This design was run with a modified .lib file in place of the original IHP SG13G2 PDK's. Gate delays, capacitances and power were changed (see the excerpt below), so these are not the results of the original IHP SG13G2. The PDK's .lef, .gds and wire RC files are unchanged.

$ cat src/rtl/dmem_wait_resp.sv
// dmem_wait_resp: data-memory responder for the pipeline load/store port.
// Accepts one access at a time. It holds the access for WAIT cycles, then
// acknowledges it for one cycle. It stalls the pipeline while the access is
// outstanding.
//
//   state   | meaning
//   --------+-------------------------------------------------------------
//   ST_IDLE | no access outstanding, req is sampled here only
//   ST_WAIT | access captured, wait counter running down
//   ST_RESP | ack/err/rdata presented, store commits on the edge leaving
module dmem_wait_resp #(
   parameter int DEPTH_LOG2 = 6,
   parameter int WAIT       = 2
) (
   input  logic        clk,
   input  logic        reset,
   input  logic        req,
   input  logic        we,
   input  logic        sb,
   input  logic [31:0] addr,
   input  logic [31:0] wdata,
   output logic [31:0] rdata,
   output logic        ack,
   output logic        err,
   output logic        stall
);

   typedef enum logic [1:0] {ST_IDLE, ST_WAIT, ST_RESP} state_t;

   localparam int         DEPTH   = 1 << DEPTH_LOG2;
   localparam logic [3:0] WAIT_LD = 4'(WAIT);

   logic [31:0]           mem_q [DEPTH];

   state_t                state_q;
   logic [3:0]            cnt_q;
   logic                  we_q;
   logic                  sb_q;
   logic                  misal_q;
   logic [DEPTH_LOG2-1:0] idx_q;
   logic [1:0]            lane_q;
   logic [31:0]           wdata_q;
   logic [31:0]           rdata_q;
   logic                  ack_q;
   logic                  err_q;

   logic [DEPTH_LOG2-1:0] idx_in;
   logic                  misal_in;
   logic [DEPTH_LOG2-1:0] acc_idx;
   logic                  acc_misal;
   logic [31:0]           wr_word;
   logic                  commit;
   logic                  unused_addr;

   // Upper address bits alias onto the array and are deliberately dropped.
   assign unused_addr = ^addr[31:DEPTH_LOG2+2];

   assign idx_in   = addr[DEPTH_LOG2+1:2];
   // Byte stores ignore alignment. A load is misaligned whenever addr[1:0] != 0.
   assign misal_in = (addr[1:0] != 2'b00) && !(we && sb);

   // In IDLE the access that is being accepted comes straight from the ports.
   // Otherwise it comes from the captured copy.
   always_comb begin
      acc_idx   = idx_q;
      acc_misal = misal_q;
      if (state_q == ST_IDLE) begin
         acc_idx   = idx_in;
         acc_misal = misal_in;
      end
   end

   // Merge the store byte into its little-endian lane.
   // Word stores replace the whole word.
   always_comb begin
      wr_word = wdata_q;
      if (sb_q) begin
         wr_word = mem_q[idx_q];
         case (lane_q)
            2'd0:    wr_word[7:0]   = wdata_q[7:0];
            2'd1:    wr_word[15:8]  = wdata_q[7:0];
            2'd2:    wr_word[23:16] = wdata_q[7:0];
            default: wr_word[31:24] = wdata_q[7:0];
         endcase
      end
   end

   // A misaligned word store is dropped. A reset that hits RESP has already
   // moved the state back to IDLE, so no commit happens.
   assign commit = (state_q == ST_RESP) && we_q && (sb_q || !misal_q);

   // Sequencer: capture, count down, and present a one-cycle response.
   always_ff @(posedge clk or posedge reset) begin
      if (reset) begin
         state_q <= ST_IDLE;
         cnt_q   <= 4'd0;
         we_q    <= 1'b0;
         sb_q    <= 1'b0;
         misal_q <= 1'b0;
         idx_q   <= '0;
         lane_q  <= 2'd0;
         wdata_q <= 32'd0;
         rdata_q <= 32'd0;
         ack_q   <= 1'b0;
         err_q   <= 1'b0;
      end else begin
         ack_q <= 1'b0;
         err_q <= 1'b0;
         case (state_q)
            ST_IDLE: begin
               if (req) begin
                  we_q    <= we;
                  sb_q    <= sb;
                  misal_q <= misal_in;
                  idx_q   <= idx_in;
                  lane_q  <= addr[1:0];
                  wdata_q <= wdata;
                  cnt_q   <= WAIT_LD;
                  if (WAIT == 0) begin
                     state_q <= ST_RESP;
                     ack_q   <= 1'b1;
                     err_q   <= acc_misal;
                     rdata_q <= mem_q[acc_idx];
                  end else begin
                     state_q <= ST_WAIT;
                  end
               end
            end
            ST_WAIT: begin
               cnt_q <= cnt_q - 4'd1;
               if (cnt_q == 4'd1) begin
                  state_q <= ST_RESP;
                  ack_q   <= 1'b1;
                  err_q   <= acc_misal;
                  rdata_q <= mem_q[acc_idx];
               end
            end
            ST_RESP: begin
               state_q <= ST_IDLE;
            end
            default: begin
               state_q <= ST_IDLE;
            end
         endcase
      end
   end

   // Storage array. The contents are deliberately left out of reset.
   always_ff @(posedge clk) begin
      if (!reset && commit) begin
         mem_q[idx_q] <= wr_word;
      end
   end

   assign rdata = rdata_q;
   assign ack   = ack_q;
   assign err   = err_q;
   assign stall = req & ~ack_q;

endmodule

$ cat config.mk
export PLATFORM = ihp-sg13g2
export DESIGN_NAME = dmem_wait_resp
export DESIGN_NICKNAME = d
export VERILOG_FILES = /design/src/rtl/dmem_wait_resp.sv
export SDC_FILE = /design/constraint.sdc
export NUM_CORES = 2
export LEC_CHECK = 0
export BUFFER_PORTS_ARGS = -buffer_cell sg13g2_buf_2
export CAP_MARGIN = 20
export CORE_MARGIN = 20
export CORE_UTILIZATION = 35
export CTS_CLUSTER_SIZE = 8
export DETAILED_ROUTE_END_ITERATION = 7
export GPL_ROUTABILITY_DRIVEN = 0
export GPL_TIMING_DRIVEN = 0
export LIB_FILES = /design/modified/sg13g2_stdcell_typ_1p20V_25C.lib
export PLACE_DENSITY = 0.55
export SYNTH_ARGS = -nofsm -noshare
export SYNTH_HDL_FRONTEND = slang
export SYNTH_SLANG_ARGS = --single-unit
$ cat constraint.sdc
create_clock -name clk -period 2.5 [get_ports clk]
set_input_delay 0.25 -clock clk [delete_from_list [all_inputs] [get_ports clk]]
set_output_delay 0.25 -clock clk [all_outputs]
set_load 0.02 [all_outputs]
$ cat ihp-sg13g2_excerpts/config.mk
# From ihp-sg13g2/config.mk (excerpt)
# A value set with ?= is a default, which the design's own settings replace.
export DONT_USE_CELLS += \
sg13g2_lgcp_1 \
sg13g2_sighold \
sg13g2_slgcp_1 \
sg13g2_dfrbp_2
export IO_PLACER_V ?= Metal2
export IO_PLACER_H ?= Metal3
export CORE_MARGIN ?= 17.5
export PLACE_DENSITY ?= 0.65
export MIN_ROUTING_LAYER    ?= Metal2
export MAX_ROUTING_LAYER    ?= Metal5
$ cat ihp-sg13g2_excerpts/tech.lef
# From ihp-sg13g2/lef/sg13g2_tech.lef (excerpt)
LAYER Metal1
  TYPE ROUTING ;
  DIRECTION HORIZONTAL ;
  PITCH 0.42 ;
  WIDTH 0.16 ;
END Metal1
LAYER Metal2
  TYPE ROUTING ;
  DIRECTION VERTICAL ;
  PITCH 0.48 ;
  WIDTH 0.20 ;
END Metal2
LAYER Metal3
  TYPE ROUTING ;
  DIRECTION HORIZONTAL ;
  PITCH 0.42 ;
  WIDTH 0.20 ;
END Metal3
LAYER Metal4
  TYPE ROUTING ;
  DIRECTION VERTICAL ;
  PITCH 0.48 ;
  WIDTH 0.20 ;
END Metal4
LAYER Metal5
  TYPE ROUTING ;
  DIRECTION HORIZONTAL ;
  PITCH 0.42 ;
  WIDTH 0.20 ;
END Metal5
# From ihp-sg13g2/lef/sg13g2_stdcell.lef (excerpt)
SITE CoreSite
  CLASS CORE ;
  SIZE 0.48 BY 3.78 ;
END CoreSite
$ cat ihp-sg13g2_excerpts/setRC.tcl
# From ihp-sg13g2/setRC.tcl (excerpt)
# kohm/um and pF/um, for estimates until the routed wires are extracted.
set_layer_rc -layer Metal2 -resistance 2.53519E-03 -capacitance 1.69121E-04
set_layer_rc -layer Metal3 -resistance 1.54329E-03 -capacitance 1.82832E-04
set_layer_rc -layer Metal4 -resistance 6.31424E-04 -capacitance 1.66454E-04
set_layer_rc -layer Metal5 -resistance 6.84051E-04 -capacitance 8.57431E-05
set_wire_rc -signal -resistance 2.07259E-03 -capacitance 1.73072E-04
set_wire_rc -clock -resistance 2.48603E-03 -capacitance 1.44812E-04
$ cat ihp-sg13g2_excerpts/modified/cells.lib
/* Modified .lib (not the original IHP SG13G2 values) */
/* An excerpt, not the whole library; the values are the modified ones that the flow read. It holds,
   for a selection of cell families, the type with the most total area after synthesis. It also
   covers part of the worst setup path after synthesis. Delay tables are given for some arcs of that
   path, cut to the rows and columns near its slews and loads. Of an arc's conditions, only those
   that set its delay on the path are kept. Further tables are examples, with their first few index
   points only. Everything else is left out. */
/* /design/modified/sg13g2_stdcell_typ_1p20V_25C.lib (modified) */
library (sg13g2_stdcell_typ_1p20V_25C) {
  delay_model : table_lookup;
  capacitive_load_unit (1,pf);
  leakage_power_unit : "1pW";
  time_unit : "1ns";
  voltage_unit : "1V";
  input_threshold_pct_fall : 50;
  input_threshold_pct_rise : 50;
  nom_voltage : 1.2;
  output_threshold_pct_fall : 50;
  output_threshold_pct_rise : 50;
  slew_lower_threshold_pct_fall : 20;
  slew_lower_threshold_pct_rise : 20;
  slew_upper_threshold_pct_fall : 80;
  slew_upper_threshold_pct_rise : 80;
  power_lut_template (POWER_7x7ds1) {
    variable_1 : input_transition_time;
    variable_2 : total_output_net_capacitance;
  }
  lu_table_template (TIMING_DELAY_7x7ds1) {
    variable_1 : input_net_transition;
    variable_2 : total_output_net_capacitance;
  }
  power_lut_template (passive_POWER_7x1ds1) {
    variable_1 : input_transition_time;
  }
  cell (sg13g2_a21oi_1) {
    area : 9.072;
    cell_leakage_power : 87.0025;
    pin (Y) {
      direction : "output";
      function : "!((A1*A2)+B1)";
      timing () {
        related_pin : "A1";
        timing_sense : negative_unate;
        timing_type : combinational;
        cell_rise (TIMING_DELAY_7x7ds1) {
          index_1 ("0.0186, 0.0966");
          index_2 ("0.001, 0.0234, 0.039");
          values ( \
            "0.0698962, 0.266267, 0.400417", \
            "0.108245, 0.314631, 0.449412" \
          );
        }
      }
    }
    pin (A1) {
      direction : "input";
      capacitance : 0.0030742;
      rise_capacitance : 0.00304564;
      fall_capacitance : 0.00310276;
    }
    pin (A2) {
      direction : "input";
      capacitance : 0.00311048;
      rise_capacitance : 0.00315774;
      fall_capacitance : 0.00306322;
    }
    pin (B1) {
      direction : "input";
      capacitance : 0.00293586;
      rise_capacitance : 0.00300778;
      fall_capacitance : 0.00286395;
    }
  }
  cell (sg13g2_and2_1) {
    area : 9.072;
    cell_leakage_power : 130.73;
    pin (X) {
      direction : "output";
      function : "(A*B)";
      timing () {
        related_pin : "A";
        timing_sense : positive_unate;
        timing_type : combinational;
        cell_rise (TIMING_DELAY_7x7ds1) {
          index_1 ("0.0186, 0.0966");
          index_2 ("0.001, 0.0234");
          values ( \
            "0.078894, 0.160748", \
            "0.1172, 0.200212" \
          );
        }
      }
    }
    pin (A) {
      direction : "input";
      capacitance : 0.00274596;
      rise_capacitance : 0.00274792;
      fall_capacitance : 0.002744;
    }
    pin (B) {
      direction : "input";
      capacitance : 0.00273901;
      rise_capacitance : 0.00279666;
      fall_capacitance : 0.00268136;
    }
  }
  cell (sg13g2_buf_16) {
    area : 45.36;
    pin (X) {
      direction : "output";
      function : "A";
      timing () {
        related_pin : "A";
        timing_sense : positive_unate;
        timing_type : combinational;
        cell_rise (TIMING_DELAY_7x7ds1) {
          index_1 ("0.0186, 0.0966");
          index_2 ("0.001, 0.3744");
          values ( \
            "0.0716411, 0.166326", \
            "0.119821, 0.216033" \
          );
        }
      }
    }
    pin (A) {
      direction : "input";
      capacitance : 0.0189254;
      rise_capacitance : 0.0192427;
      fall_capacitance : 0.018608;
    }
  }
  cell (sg13g2_buf_8) {
    area : 23.5872;
    cell_leakage_power : 443.322;
    pin (X) {
      direction : "output";
      function : "A";
    }
    pin (A) {
      direction : "input";
      capacitance : 0.00950802;
      rise_capacitance : 0.00966682;
      fall_capacitance : 0.00934922;
    }
  }
  cell (sg13g2_dfrbpq_1) {
    area : 48.9888;
    cell_leakage_power : 270.573;
    pin (Q) {
      direction : "output";
      function : "IQ";
      timing () {
        related_pin : "CLK";
        timing_sense : non_unate;
        timing_type : rising_edge;
        cell_fall (TIMING_DELAY_7x7ds1) {
          index_1 ("0.0186, 0.0966");
          index_2 ("0.001, 0.0234, 0.039");
          values ( \
            "0.223713, 0.303221, 0.35341", \
            "0.278246, 0.357937, 0.408324" \
          );
        }
      }
    }
    pin (CLK) {
      direction : "input";
      capacitance : 0.00265889;
      rise_capacitance : 0.00285058;
      fall_capacitance : 0.00243526;
      internal_power () {
        rise_power (passive_POWER_7x1ds1) {
          index_1 ("0.0186, 0.0966, 0.174");
          values ( \
            "0.0125934, 0.012153, 0.0121831" \
          );
        }
      }
    }
    pin (D) {
      direction : "input";
      capacitance : 0.00136284;
      rise_capacitance : 0.00135315;
      fall_capacitance : 0.00137253;
    }
    pin (RESET_B) {
      direction : "input";
      capacitance : 0.00488319;
      rise_capacitance : 0.00489273;
      fall_capacitance : 0.00487524;
    }
    ff (IQ,IQN) {
      clear : "RESET_B'";
      clocked_on : "CLK";
      next_state : "D";
    }
  }
  cell (sg13g2_inv_1) {
    area : 5.4432;
    cell_leakage_power : 40.9521;
    pin (Y) {
      direction : "output";
      function : "!(A)";
      timing () {
        related_pin : "A";
        timing_sense : negative_unate;
        timing_type : combinational;
        cell_rise (TIMING_DELAY_7x7ds1) {
          index_1 ("0.0186, 0.0966");
          index_2 ("0.001, 0.0234");
          values ( \
            "0.0234438, 0.0967825", \
            "0.0454101, 0.145212" \
          );
        }
      }
    }
    pin (A) {
      direction : "input";
      capacitance : 0.00289612;
      rise_capacitance : 0.00294839;
      fall_capacitance : 0.00284387;
    }
  }
  cell (sg13g2_mux2_1) {
    area : 18.144;
    cell_leakage_power : 238.949;
    pin (X) {
      direction : "output";
      function : "(!S*A0)+(S*A1)";
      timing () {
        related_pin : "S";
        timing_sense : positive_unate;
        timing_type : combinational;
        when : "(!A0 * A1)";
        cell_rise (TIMING_DELAY_7x7ds1) {
          index_1 ("0.0186, 0.0966, 0.174");
          index_2 ("0.001, 0.0234, 0.039");
          values ( \
            "0.109987, 0.204207, 0.26362", \
            "0.154243, 0.249266, 0.308827", \
            "0.185932, 0.28246, 0.342145" \
          );
        }
      }
      internal_power () {
        related_pin : "S";
        rise_power (POWER_7x7ds1) {
          index_1 ("0.0186, 0.0966");
          index_2 ("0.001, 0.0234");
          values ( \
            "0.0116183, 0.0121054", \
            "0.0115014, 0.0119638" \
          );
        }
      }
    }
    pin (A0) {
      direction : "input";
      capacitance : 0.00269713;
      rise_capacitance : 0.00273832;
      fall_capacitance : 0.00265594;
    }
    pin (A1) {
      direction : "input";
      capacitance : 0.00279807;
      rise_capacitance : 0.00283909;
      fall_capacitance : 0.00275705;
    }
    pin (S) {
      direction : "input";
      capacitance : 0.0048988;
      rise_capacitance : 0.00494369;
      fall_capacitance : 0.00485391;
    }
  }
  cell (sg13g2_mux4_1) {
    area : 38.1024;
    pin (X) {
      direction : "output";
      function : "(A0*(!S0*!S1))+(A1*(S0*!S1))+(A2*(!S0*S1))+(A3*(S0*S1))";
      timing () {
        related_pin : "S0";
        timing_sense : negative_unate;
        timing_type : combinational;
        when : "(A2 * !A3 * S1)";
        cell_fall (TIMING_DELAY_7x7ds1) {
          index_1 ("0.0186, 0.0966");
          index_2 ("0.001, 0.0234, 0.039");
          values ( \
            "0.264976, 0.375059, 0.429767", \
            "0.318822, 0.428714, 0.483568" \
          );
        }
      }
    }
    pin (A0) {
      direction : "input";
      capacitance : 0.00269893;
      rise_capacitance : 0.0027411;
      fall_capacitance : 0.00265675;
    }
    pin (A1) {
      direction : "input";
      capacitance : 0.00267695;
      rise_capacitance : 0.00271653;
      fall_capacitance : 0.00263737;
    }
    pin (A2) {
      direction : "input";
      capacitance : 0.00269762;
      rise_capacitance : 0.00273812;
      fall_capacitance : 0.00265712;
    }
    pin (A3) {
      direction : "input";
      capacitance : 0.00275753;
      rise_capacitance : 0.00279689;
      fall_capacitance : 0.00271815;
    }
    pin (S0) {
      direction : "input";
      capacitance : 0.00800132;
      rise_capacitance : 0.00953574;
      fall_capacitance : 0.00646689;
    }
    pin (S1) {
      direction : "input";
      capacitance : 0.00486751;
      rise_capacitance : 0.0049211;
      fall_capacitance : 0.00481392;
    }
  }
  cell (sg13g2_nand2_1) {
    area : 7.2576;
    cell_leakage_power : 64.184;
    pin (Y) {
      direction : "output";
      function : "!(A*B)";
      internal_power () {
        related_pin : "B";
        rise_power (POWER_7x7ds1) {
          index_1 ("0.0186, 0.0966, 0.174");
          index_2 ("0.001, 0.0234, 0.039");
          values ( \
            "0.00272377, 0.00292979, 0.00289532", \
            "0.00251076, 0.00273971, 0.00274696", \
            "0.00267321, 0.0026536, 0.00270541" \
          );
        }
      }
    }
    pin (A) {
      direction : "input";
      capacitance : 0.00242418;
      rise_capacitance : 0.00245922;
      fall_capacitance : 0.00238914;
    }
    pin (B) {
      direction : "input";
      capacitance : 0.00250162;
      rise_capacitance : 0.00260067;
      fall_capacitance : 0.00240257;
    }
  }
  cell (sg13g2_nand4_1) {
    area : 10.8864;
    pin (Y) {
      direction : "output";
      function : "!(A*B*C*D)";
      timing () {
        related_pin : "B";
        timing_sense : negative_unate;
        timing_type : combinational;
        cell_fall (TIMING_DELAY_7x7ds1) {
          index_1 ("0.0186, 0.0966, 0.174");
          index_2 ("0.001, 0.0234, 0.039");
          values ( \
            "0.125353, 0.438588, 0.653896", \
            "0.170904, 0.494956, 0.71132", \
            "0.203343, 0.548407, 0.766362" \
          );
        }
      }
    }
    pin (A) {
      direction : "input";
      capacitance : 0.00241167;
      rise_capacitance : 0.00243807;
      fall_capacitance : 0.00238525;
    }
    pin (B) {
      direction : "input";
      capacitance : 0.00252869;
      rise_capacitance : 0.00260986;
      fall_capacitance : 0.0024475;
    }
    pin (C) {
      direction : "input";
      capacitance : 0.00254442;
      rise_capacitance : 0.00263627;
      fall_capacitance : 0.00245256;
    }
    pin (D) {
      direction : "input";
      capacitance : 0.00251945;
      rise_capacitance : 0.00262187;
      fall_capacitance : 0.00241703;
    }
  }
  cell (sg13g2_nor2_1) {
    area : 7.2576;
    cell_leakage_power : 45.6079;
    pin (Y) {
      direction : "output";
      function : "!(A+B)";
    }
    pin (A) {
      direction : "input";
      capacitance : 0.00325353;
      rise_capacitance : 0.00322303;
      fall_capacitance : 0.00328402;
    }
    pin (B) {
      direction : "input";
      capacitance : 0.00312339;
      rise_capacitance : 0.00320226;
      fall_capacitance : 0.00304451;
    }
  }
  cell (sg13g2_nor3_2) {
    area : 16.3296;
    pin (Y) {
      direction : "output";
      function : "!(A+B+C)";
      timing () {
        related_pin : "B";
        timing_sense : negative_unate;
        timing_type : combinational;
        cell_fall (TIMING_DELAY_7x7ds1) {
          index_1 ("0.174, 0.3294, 0.6408");
          index_2 ("0.001, 0.0468, 0.078");
          values ( \
            "0.123255, 0.29267, 0.370883", \
            "0.15963, 0.390542, 0.489953", \
            "0.207229, 0.533841, 0.669539" \
          );
        }
      }
    }
    pin (A) {
      direction : "input";
      capacitance : 0.00616287;
      rise_capacitance : 0.00609248;
      fall_capacitance : 0.00623325;
    }
    pin (B) {
      direction : "input";
      capacitance : 0.00615443;
      rise_capacitance : 0.00615266;
      fall_capacitance : 0.00615618;
    }
    pin (C) {
      direction : "input";
      capacitance : 0.00596188;
      rise_capacitance : 0.00614517;
      fall_capacitance : 0.00577858;
    }
  }
  cell (sg13g2_nor4_2) {
    area : 21.7728;
    pin (Y) {
      direction : "output";
      function : "!(A+B+C+D)";
      timing () {
        related_pin : "B";
        timing_sense : negative_unate;
        timing_type : combinational;
        cell_rise (TIMING_DELAY_7x7ds1) {
          index_1 ("0.174, 0.3294");
          index_2 ("0.001, 0.0468, 0.078");
          values ( \
            "0.268394, 0.776747, 1.11209", \
            "0.309573, 0.849627, 1.18678" \
          );
        }
      }
    }
    pin (A) {
      direction : "input";
      capacitance : 0.006162;
      rise_capacitance : 0.00609081;
      fall_capacitance : 0.00623318;
    }
    pin (B) {
      direction : "input";
      capacitance : 0.00611736;
      rise_capacitance : 0.0060988;
      fall_capacitance : 0.00613592;
    }
    pin (C) {
      direction : "input";
      capacitance : 0.0060691;
      rise_capacitance : 0.00609916;
      fall_capacitance : 0.00603905;
    }
    pin (D) {
      direction : "input";
      capacitance : 0.00592135;
      rise_capacitance : 0.00611899;
      fall_capacitance : 0.00572371;
    }
  }
  cell (sg13g2_o21ai_1) {
    area : 9.072;
    cell_leakage_power : 86.1152;
    pin (Y) {
      direction : "output";
      function : "!((A1+A2)*B1)";
      timing () {
        related_pin : "A1";
        timing_sense : negative_unate;
        timing_type : combinational;
        cell_rise (TIMING_DELAY_7x7ds1) {
          index_1 ("0.0186, 0.0966");
          index_2 ("0.001, 0.0234, 0.039");
          values ( \
            "0.0862255, 0.288479, 0.426969", \
            "0.122999, 0.330281, 0.469137" \
          );
        }
      }
    }
    pin (A1) {
      direction : "input";
      capacitance : 0.00286582;
      rise_capacitance : 0.00294455;
      fall_capacitance : 0.00278708;
    }
    pin (A2) {
      direction : "input";
      capacitance : 0.00283951;
      rise_capacitance : 0.00299841;
      fall_capacitance : 0.00268061;
    }
    pin (B1) {
      direction : "input";
      capacitance : 0.00272819;
      rise_capacitance : 0.00280468;
      fall_capacitance : 0.00265169;
    }
  }
  cell (sg13g2_or2_1) {
    area : 9.072;
    cell_leakage_power : 60.8944;
    pin (X) {
      direction : "output";
      function : "(A+B)";
      timing () {
        related_pin : "A";
        timing_sense : positive_unate;
        timing_type : combinational;
        cell_rise (TIMING_DELAY_7x7ds1) {
          index_1 ("0.0186, 0.0966, 0.174");
          index_2 ("0.001, 0.0234, 0.039");
          values ( \
            "0.0975144, 0.21165, 0.286789", \
            "0.161808, 0.276848, 0.352079", \
            "0.20327, 0.319815, 0.394975" \
          );
        }
      }
    }
    pin (A) {
      direction : "input";
      capacitance : 0.00224656;
      rise_capacitance : 0.00223796;
      fall_capacitance : 0.00225515;
    }
    pin (B) {
      direction : "input";
      capacitance : 0.00209038;
      rise_capacitance : 0.00213755;
      fall_capacitance : 0.0020432;
    }
  }
  cell (sg13g2_tiehi) {
    area : 7.2576;
    cell_leakage_power : 30.775;
    pin (L_HI) {
      direction : "output";
      function : "1";
    }
  }
}
# results with the modified .lib
The excerpt's cells in the synthesized netlist
{"cell": "dfrbpq_1", "n": 2131, "area_um2": 104395.1}
{"cell": "mux2_1", "n": 764, "area_um2": 13862.0}
{"cell": "nand2_1", "n": 1773, "area_um2": 12867.7}
{"cell": "mux4_1", "n": 300, "area_um2": 11430.7}
{"cell": "o21ai_1", "n": 1169, "area_um2": 10605.2}
{"cell": "a21oi_1", "n": 603, "area_um2": 5470.4}
{"cell": "nor2_1", "n": 657, "area_um2": 4768.2}
{"cell": "buf_8", "n": 177, "area_um2": 4174.9}
{"cell": "nand4_1", "n": 85, "area_um2": 925.3}
{"cell": "buf_16", "n": 17, "area_um2": 771.1}
{"cell": "inv_1", "n": 44, "area_um2": 239.5}
{"cell": "nor4_2", "n": 10, "area_um2": 217.7}
{"cell": "nor3_2", "n": 12, "area_um2": 196.0}
{"cell": "or2_1", "n": 18, "area_um2": 163.3}
{"cell": "and2_1", "n": 16, "area_um2": 145.2}
{"cell": "tiehi", "n": 1, "area_um2": 7.3}
{"cell": "other types (19)", "n": 1598, "area_um2": 15666.4}
{"cell": "total", "n": 9375, "area_um2": 185906.1}

Cell delays on the worst setup path before layout
Ideal clock, no wire load.
{"block": "synth_launch", "kind": "reg2reg", "launch_clock_arrival_ns": 0.0000}
{"cell": "dfrbpq_1", "arc": "CLK to Q", "edge_in_out": "rise to fall", "in_slew_ns": 0.0000, "fanout": 1, "output_load_pF": 0.0186, "arc_delay_ns": 0.2732}
{"cell": "buf_16", "arc": "A to X", "edge_in_out": "fall to fall", "in_slew_ns": 0.0942, "fanout": 7, "output_load_pF": 0.0233, "arc_delay_ns": 0.1319}
{"cell": "nor2_2", "arc": "A to Y", "edge_in_out": "fall to rise", "in_slew_ns": 0.0294, "fanout": 1, "output_load_pF": 0.0097, "arc_delay_ns": 0.1246}
{"cell": "buf_8", "arc": "A to X", "edge_in_out": "rise to rise", "in_slew_ns": 0.1075, "fanout": 4, "output_load_pF": 0.0341, "arc_delay_ns": 0.1412}
{"cell": "buf_16", "arc": "A to X", "edge_in_out": "rise to rise", "in_slew_ns": 0.0438, "fanout": 10, "output_load_pF": 0.0447, "arc_delay_ns": 0.0983}
{"cell": "mux2_1", "arc": "S to X", "edge_in_out": "rise to rise", "in_slew_ns": 0.0335, "fanout": 1, "output_load_pF": 0.0097, "arc_delay_ns": 0.1550}
{"cell": "buf_8", "arc": "A to X", "edge_in_out": "rise to rise", "in_slew_ns": 0.0790, "fanout": 2, "output_load_pF": 0.0385, "arc_delay_ns": 0.1280}
{"cell": "buf_16", "arc": "A to X", "edge_in_out": "rise to rise", "in_slew_ns": 0.0448, "fanout": 9, "output_load_pF": 0.0925, "arc_delay_ns": 0.1111}
{"cell": "buf_8", "arc": "A to X", "edge_in_out": "rise to rise", "in_slew_ns": 0.0483, "fanout": 10, "output_load_pF": 0.0727, "arc_delay_ns": 0.1260}
{"cell": "mux4_1", "arc": "S0 to X", "edge_in_out": "rise to fall", "in_slew_ns": 0.0641, "fanout": 1, "output_load_pF": 0.0024, "arc_delay_ns": 0.3032}
{"cell": "nand3_1", "arc": "C to Y", "edge_in_out": "fall to rise", "in_slew_ns": 0.0499, "fanout": 1, "output_load_pF": 0.0026, "arc_delay_ns": 0.0856}
{"cell": "nand4_1", "arc": "B to Y", "edge_in_out": "rise to fall", "in_slew_ns": 0.0644, "fanout": 1, "output_load_pF": 0.0061, "arc_delay_ns": 0.2254}
{"cell": "nor4_2", "arc": "B to Y", "edge_in_out": "fall to rise", "in_slew_ns": 0.2154, "fanout": 1, "output_load_pF": 0.0062, "arc_delay_ns": 0.3375}
{"cell": "nor3_2", "arc": "B to Y", "edge_in_out": "rise to fall", "in_slew_ns": 0.2300, "fanout": 1, "output_load_pF": 0.0014, "arc_delay_ns": 0.1379}
{"block": "synth_path_end", "t_arrival_ns": 2.3790, "required_time_ns": 2.2881, "setup_slack_ns": -0.0910}

# results with the modified .lib
==> out/qor.csv <==
stage;metric;value;unit
timing;fin_crit_sh;1.77;
outcome;status;finished, violations left;
drt;via_per_inst;7.27;
clock_network;cts_buffers;348;
timing;setup-violations-final;2117;
global_route;grt_usage;0.182;
pwr;p_per_area;668;nW/um2
worst_setup_path;r2r_slack;-1.94;ns
yosys;synth_warnings;1;
worst_setup_path;arrival;4.81;ns
finish;syn2layout_area_growth;30.6;%
timing;layout_setup_ws;-1.94;ns
timing;finalMaxSlewViolations;0;
drt;wl;873000;um
drt;drtAntennaViolNets;0;
worst_setup_path;endpoint_kind;register;
global_route;grt_overflow;0;
yosys;synth_compound_area_frac;0.0957;
timing;hold_viol;0;
run;drv_cap;0;
hold_path;holdCritStartpoint;wdata[25];
worst_setup_path;cp_max_fo;8;
yosys;synthTopCellsByCount;dfrbpq_1, nand2_1, o21ai_1;
floorplan;rows;192;
yosys;muxShareOfSynthArea;0.136;
worst_setup_path;startpoint_type;register;
yosys;synth.distinct_cells;35;
timing;timing.fmax;225;MHz
timing;drv_fanout;7;
worst_setup_path;r2r-end;rdata[24]$_DFFE_PP0P_;
floorplan;nWellTaps;0;
worst_setup_path;cp_slowest_stage_delay;0.76;ns
floorplan;core-area;529000;um2
yosys;ys_seq_area_frac;0.562;
floorplan;die_h;769;um
yosys;synth_comb_area_leader;multiplexers;
yosys;synth_top_cell_by_area;dfrbpq_1;
outcome;violations;fanout limit, setup timing;
pwr;power;162;mW
yosys;synth_top_area_frac;0.562;
clock_network;cts_tree;built;
hold_path;hold_class;primary input to register;
clock_network;clk_pin_slew;0.03;ns
worst_setup_path;critPathRequiredTime;2.88;ns
place;place_area;208000;um2
clock_network;clock-sinks;2131;
worst_setup_path;path_cells;buf_8 -> buf_1 -> buf_8 -> nor2b_1 -> nand2_2 -> buf_2 -> inv_1 -> buf_4 -> buf_8 -> buf_2 -> buf_4 -> buf_4 -> buf_8 -> nand3_1 -> a22oi_1;
global_route;grt_pass1_wl;1080000;um
worst_setup_path;cpMostUsedCell;buf_8;
yosys;synth_xor_xnor_area_share;0;
timing;hold_slack;0.327;ns
clock_network;cts_max_path_buffers;4;
yosys;netlist_area;186000;um2
floorplan;io_pins;104;
clock_network;clkLatencyLatePin;0.68;ns
yosys;synthMostInstantiatedCell;dfrbpq_1;
finish;layout-drive-gt1-share;0.151;
global_route;first_global_vias;85800;
finish;nNetsFinal;13200;
worst_setup_path;cp_slowest_cell;nand3_1;
timing;setup_tns;-2080.39;ns
yosys;netlist_instances;9375;
finish;fillCellCount;30000;
timing;worst_pin_slew;1.81;ns
yosys;ys.flop_type;dfrbpq_1;
floorplan;die_x;769;um
drt;routedWlPerCell;66.1;um
pwr;p_leak;10900;nW
yosys;synth.avg_cell_area;19.8;um2
timing;rsz0062_at_grt;yes;
place;port_buffers;75;
finish;design_area;243000;um2
yosys;synth_area_leaders;dfrbpq_1, mux2_1, nand2_1, mux4_1, o21ai_1;
worst_setup_path;r2r_start;state_q[1]$_DFFE_PP0P_;
hold_path;whs_endpoint;wdata_q[25]$_DFFE_PP0P_;
clock_network;cts_max_level;6;
timing;period_needed;4.44;ns
clock_network;root_buffer;buf_16;
worst_setup_path;worstRegToRegCells;15;
floorplan;start_util;0.352;
global_route;grt_max_degree;17;
drt;firstDrtPassIters;5;
place;hpwlAfterDp;695000;um
drt;num_vias;95900;
timing;slew_headroom;0.280;
drt;drt_iter0_markers;13400;
hold_path;min_path_cells;3;
yosys;yosys.area_share.simple;0.134;
worst_setup_path;critPathKind;register to register;
floorplan;die_area;591000;um2
global_route;antenna_found_initial;75;
yosys;synth-seq-cells;2131;
pwr;ir_drop;49000;uV
timing;finalClockSkew;0.0273;ns
drt;drc;0;
-- how the worst max path moves through the flow --
stage,startpoint,slack (ns),cells past startpoint,endpoint
2_1_floorplan,state_q[0]$_DFFE_PP0P_,-0.04,14,rdata[7]$_DFFE_PP0P_
3_3_place_gp,state_q[0]$_DFFE_PP0P_,-2.39,15,rdata[11]$_DFFE_PP0P_
3_5_place_dp,state_q[1]$_DFFE_PP0P_,-6.22,24,rdata[4]$_DFFE_PP0P_
4_1_cts,state_q[1]$_DFFE_PP0P_,-1.83,20,rdata[17]$_DFFE_PP0P_
5_1_grt,state_q[1]$_DFFE_PP0P_,-2.00,17,rdata[24]$_DFFE_PP0P_
6_report,state_q[1]$_DFFE_PP0P_,-1.94,15,rdata[24]$_DFFE_PP0P_
-- area by class of cell --
cell class / instances / area, um2 / area share
Antenna cell: 55 / 299 / 0.00123
Buffer: 1052 / 16400 / 0.0675
Clock buffer: 381 / 17300 / 0.0712
Clock inverter: 1 / 10.9 / 0.0000448
Inverter: 45 / 247 / 0.00102
Multi-Input combinational cell: 6138 / 68700 / 0.283
Sequential cell: 2131 / 104000 / 0.430
Tie cell: 2048 / 14900 / 0.0612
Timing Repair Buffer: 1347 / 20600 / 0.0849
-- kinds of logic (layout without fill, tap and decap cells) --
kind of cell / after synthesis / count (layout)
and+or+nand+nor: 3164 / 3164
DFF: 2131 / 2131
AOI/OAI and AO/OA: 1910 / 1910
buffers and inverters: 1105 / 2826
muxes: 1064 / 1064
other: 1 / 2103
-- critical path, delay by kind of cell, from the launching register on --
family                 cells  cell delay (ns)
buffers and inverters     11             2.30
and+or+nand+nor            3             1.15
AOI/OAI and AO/OA          1             0.36
DFF                        1             0.27
-- layout by cell type, fill, tap and decap left out, types with 10 or more instances in the layout --
| cell | synthesis | final |
|---|---|---|
| a21o_1 | 17 | 16 |
| a21oi_1 | 603 | 571 |
| a21oi_2 | 0 | 32 |
| a221oi_1 | 49 | 49 |
| a22oi_1 | 72 | 72 |
| and2_1 | 16 | 15 |
| antennanp | 0 | 55 |
| buf_1 | 345 | 984 |
| buf_16 | 17 | 675 |
| buf_2 | 306 | 469 |
| buf_4 | 215 | 306 |
| buf_8 | 177 | 303 |
| dfrbpq_1 | 2131 | 2129 |
| dlygate4sd3_1 | 0 | 43 |
| inv_1 | 44 | 44 |
| mux2_1 | 764 | 758 |
| mux4_1 | 300 | 300 |
| nand2_1 | 1773 | 1723 |
| nand2_2 | 8 | 58 |
| nand2b_1 | 26 | 26 |
| nand3_1 | 341 | 341 |
| nand4_1 | 85 | 85 |
| nor2_1 | 657 | 607 |
| nor2_2 | 33 | 83 |
| nor2b_1 | 52 | 50 |
| nor3_1 | 102 | 80 |
| nor3_2 | 12 | 34 |
| nor4_1 | 16 | 10 |
| nor4_2 | 10 | 16 |
| o21ai_1 | 1169 | 1169 |
| or2_1 | 18 | 18 |
| tiehi | 1 | 2048 |
-- metrics by stage --
step	cells	utilization	setup slack, ns
after floorplan	11400	-	-0.0407
after global placement	11500	0.381	-2.39
after detailed placement	12300	0.394	-6.22
after CTS	12900	0.449	-1.83
after global routing	13200	0.459	-2.00
final	13200	0.459	-1.94
-- layer usage --
metal,vias up,wire length (um),part of all wire,GRT usage
Metal1,39900,-,-,-
Metal3,8138,385000,0.44,0.299
Metal5,-,31700,0.036,0.0192
Metal2,46500,330000,0.38,0.363
Metal4,1344,126000,0.14,0.0567
-- report_power, final --
part / switching (mW) / internal (mW)
registers: 0.529 / 53.9
logic: 42.5 / 29.3
clock network: 12.1 / 23.9
-- what timing repair did --
action / CTS / global route
gates cloned: 0 / 0
hold buffers: 43 / 0
endpoints found under the hold margin: 44 / 0
setup endpoints to repair: 2124 / 2123
resized for setup: 1092 / 393
pin swaps: 163 / 123
setup buffers: 215 / 213
-- state kept, by name, indices dropped and copies added (netlist names) --
register and flops:
mem_q 2048, rdata 32, wdata_q 32, idx_q 6, cnt_q 4, lane_q 2, state_q 2, ack 1
err 1, misal_q 1, sb_q 1, we_q 1
Power figures use the tool's default switching activity.
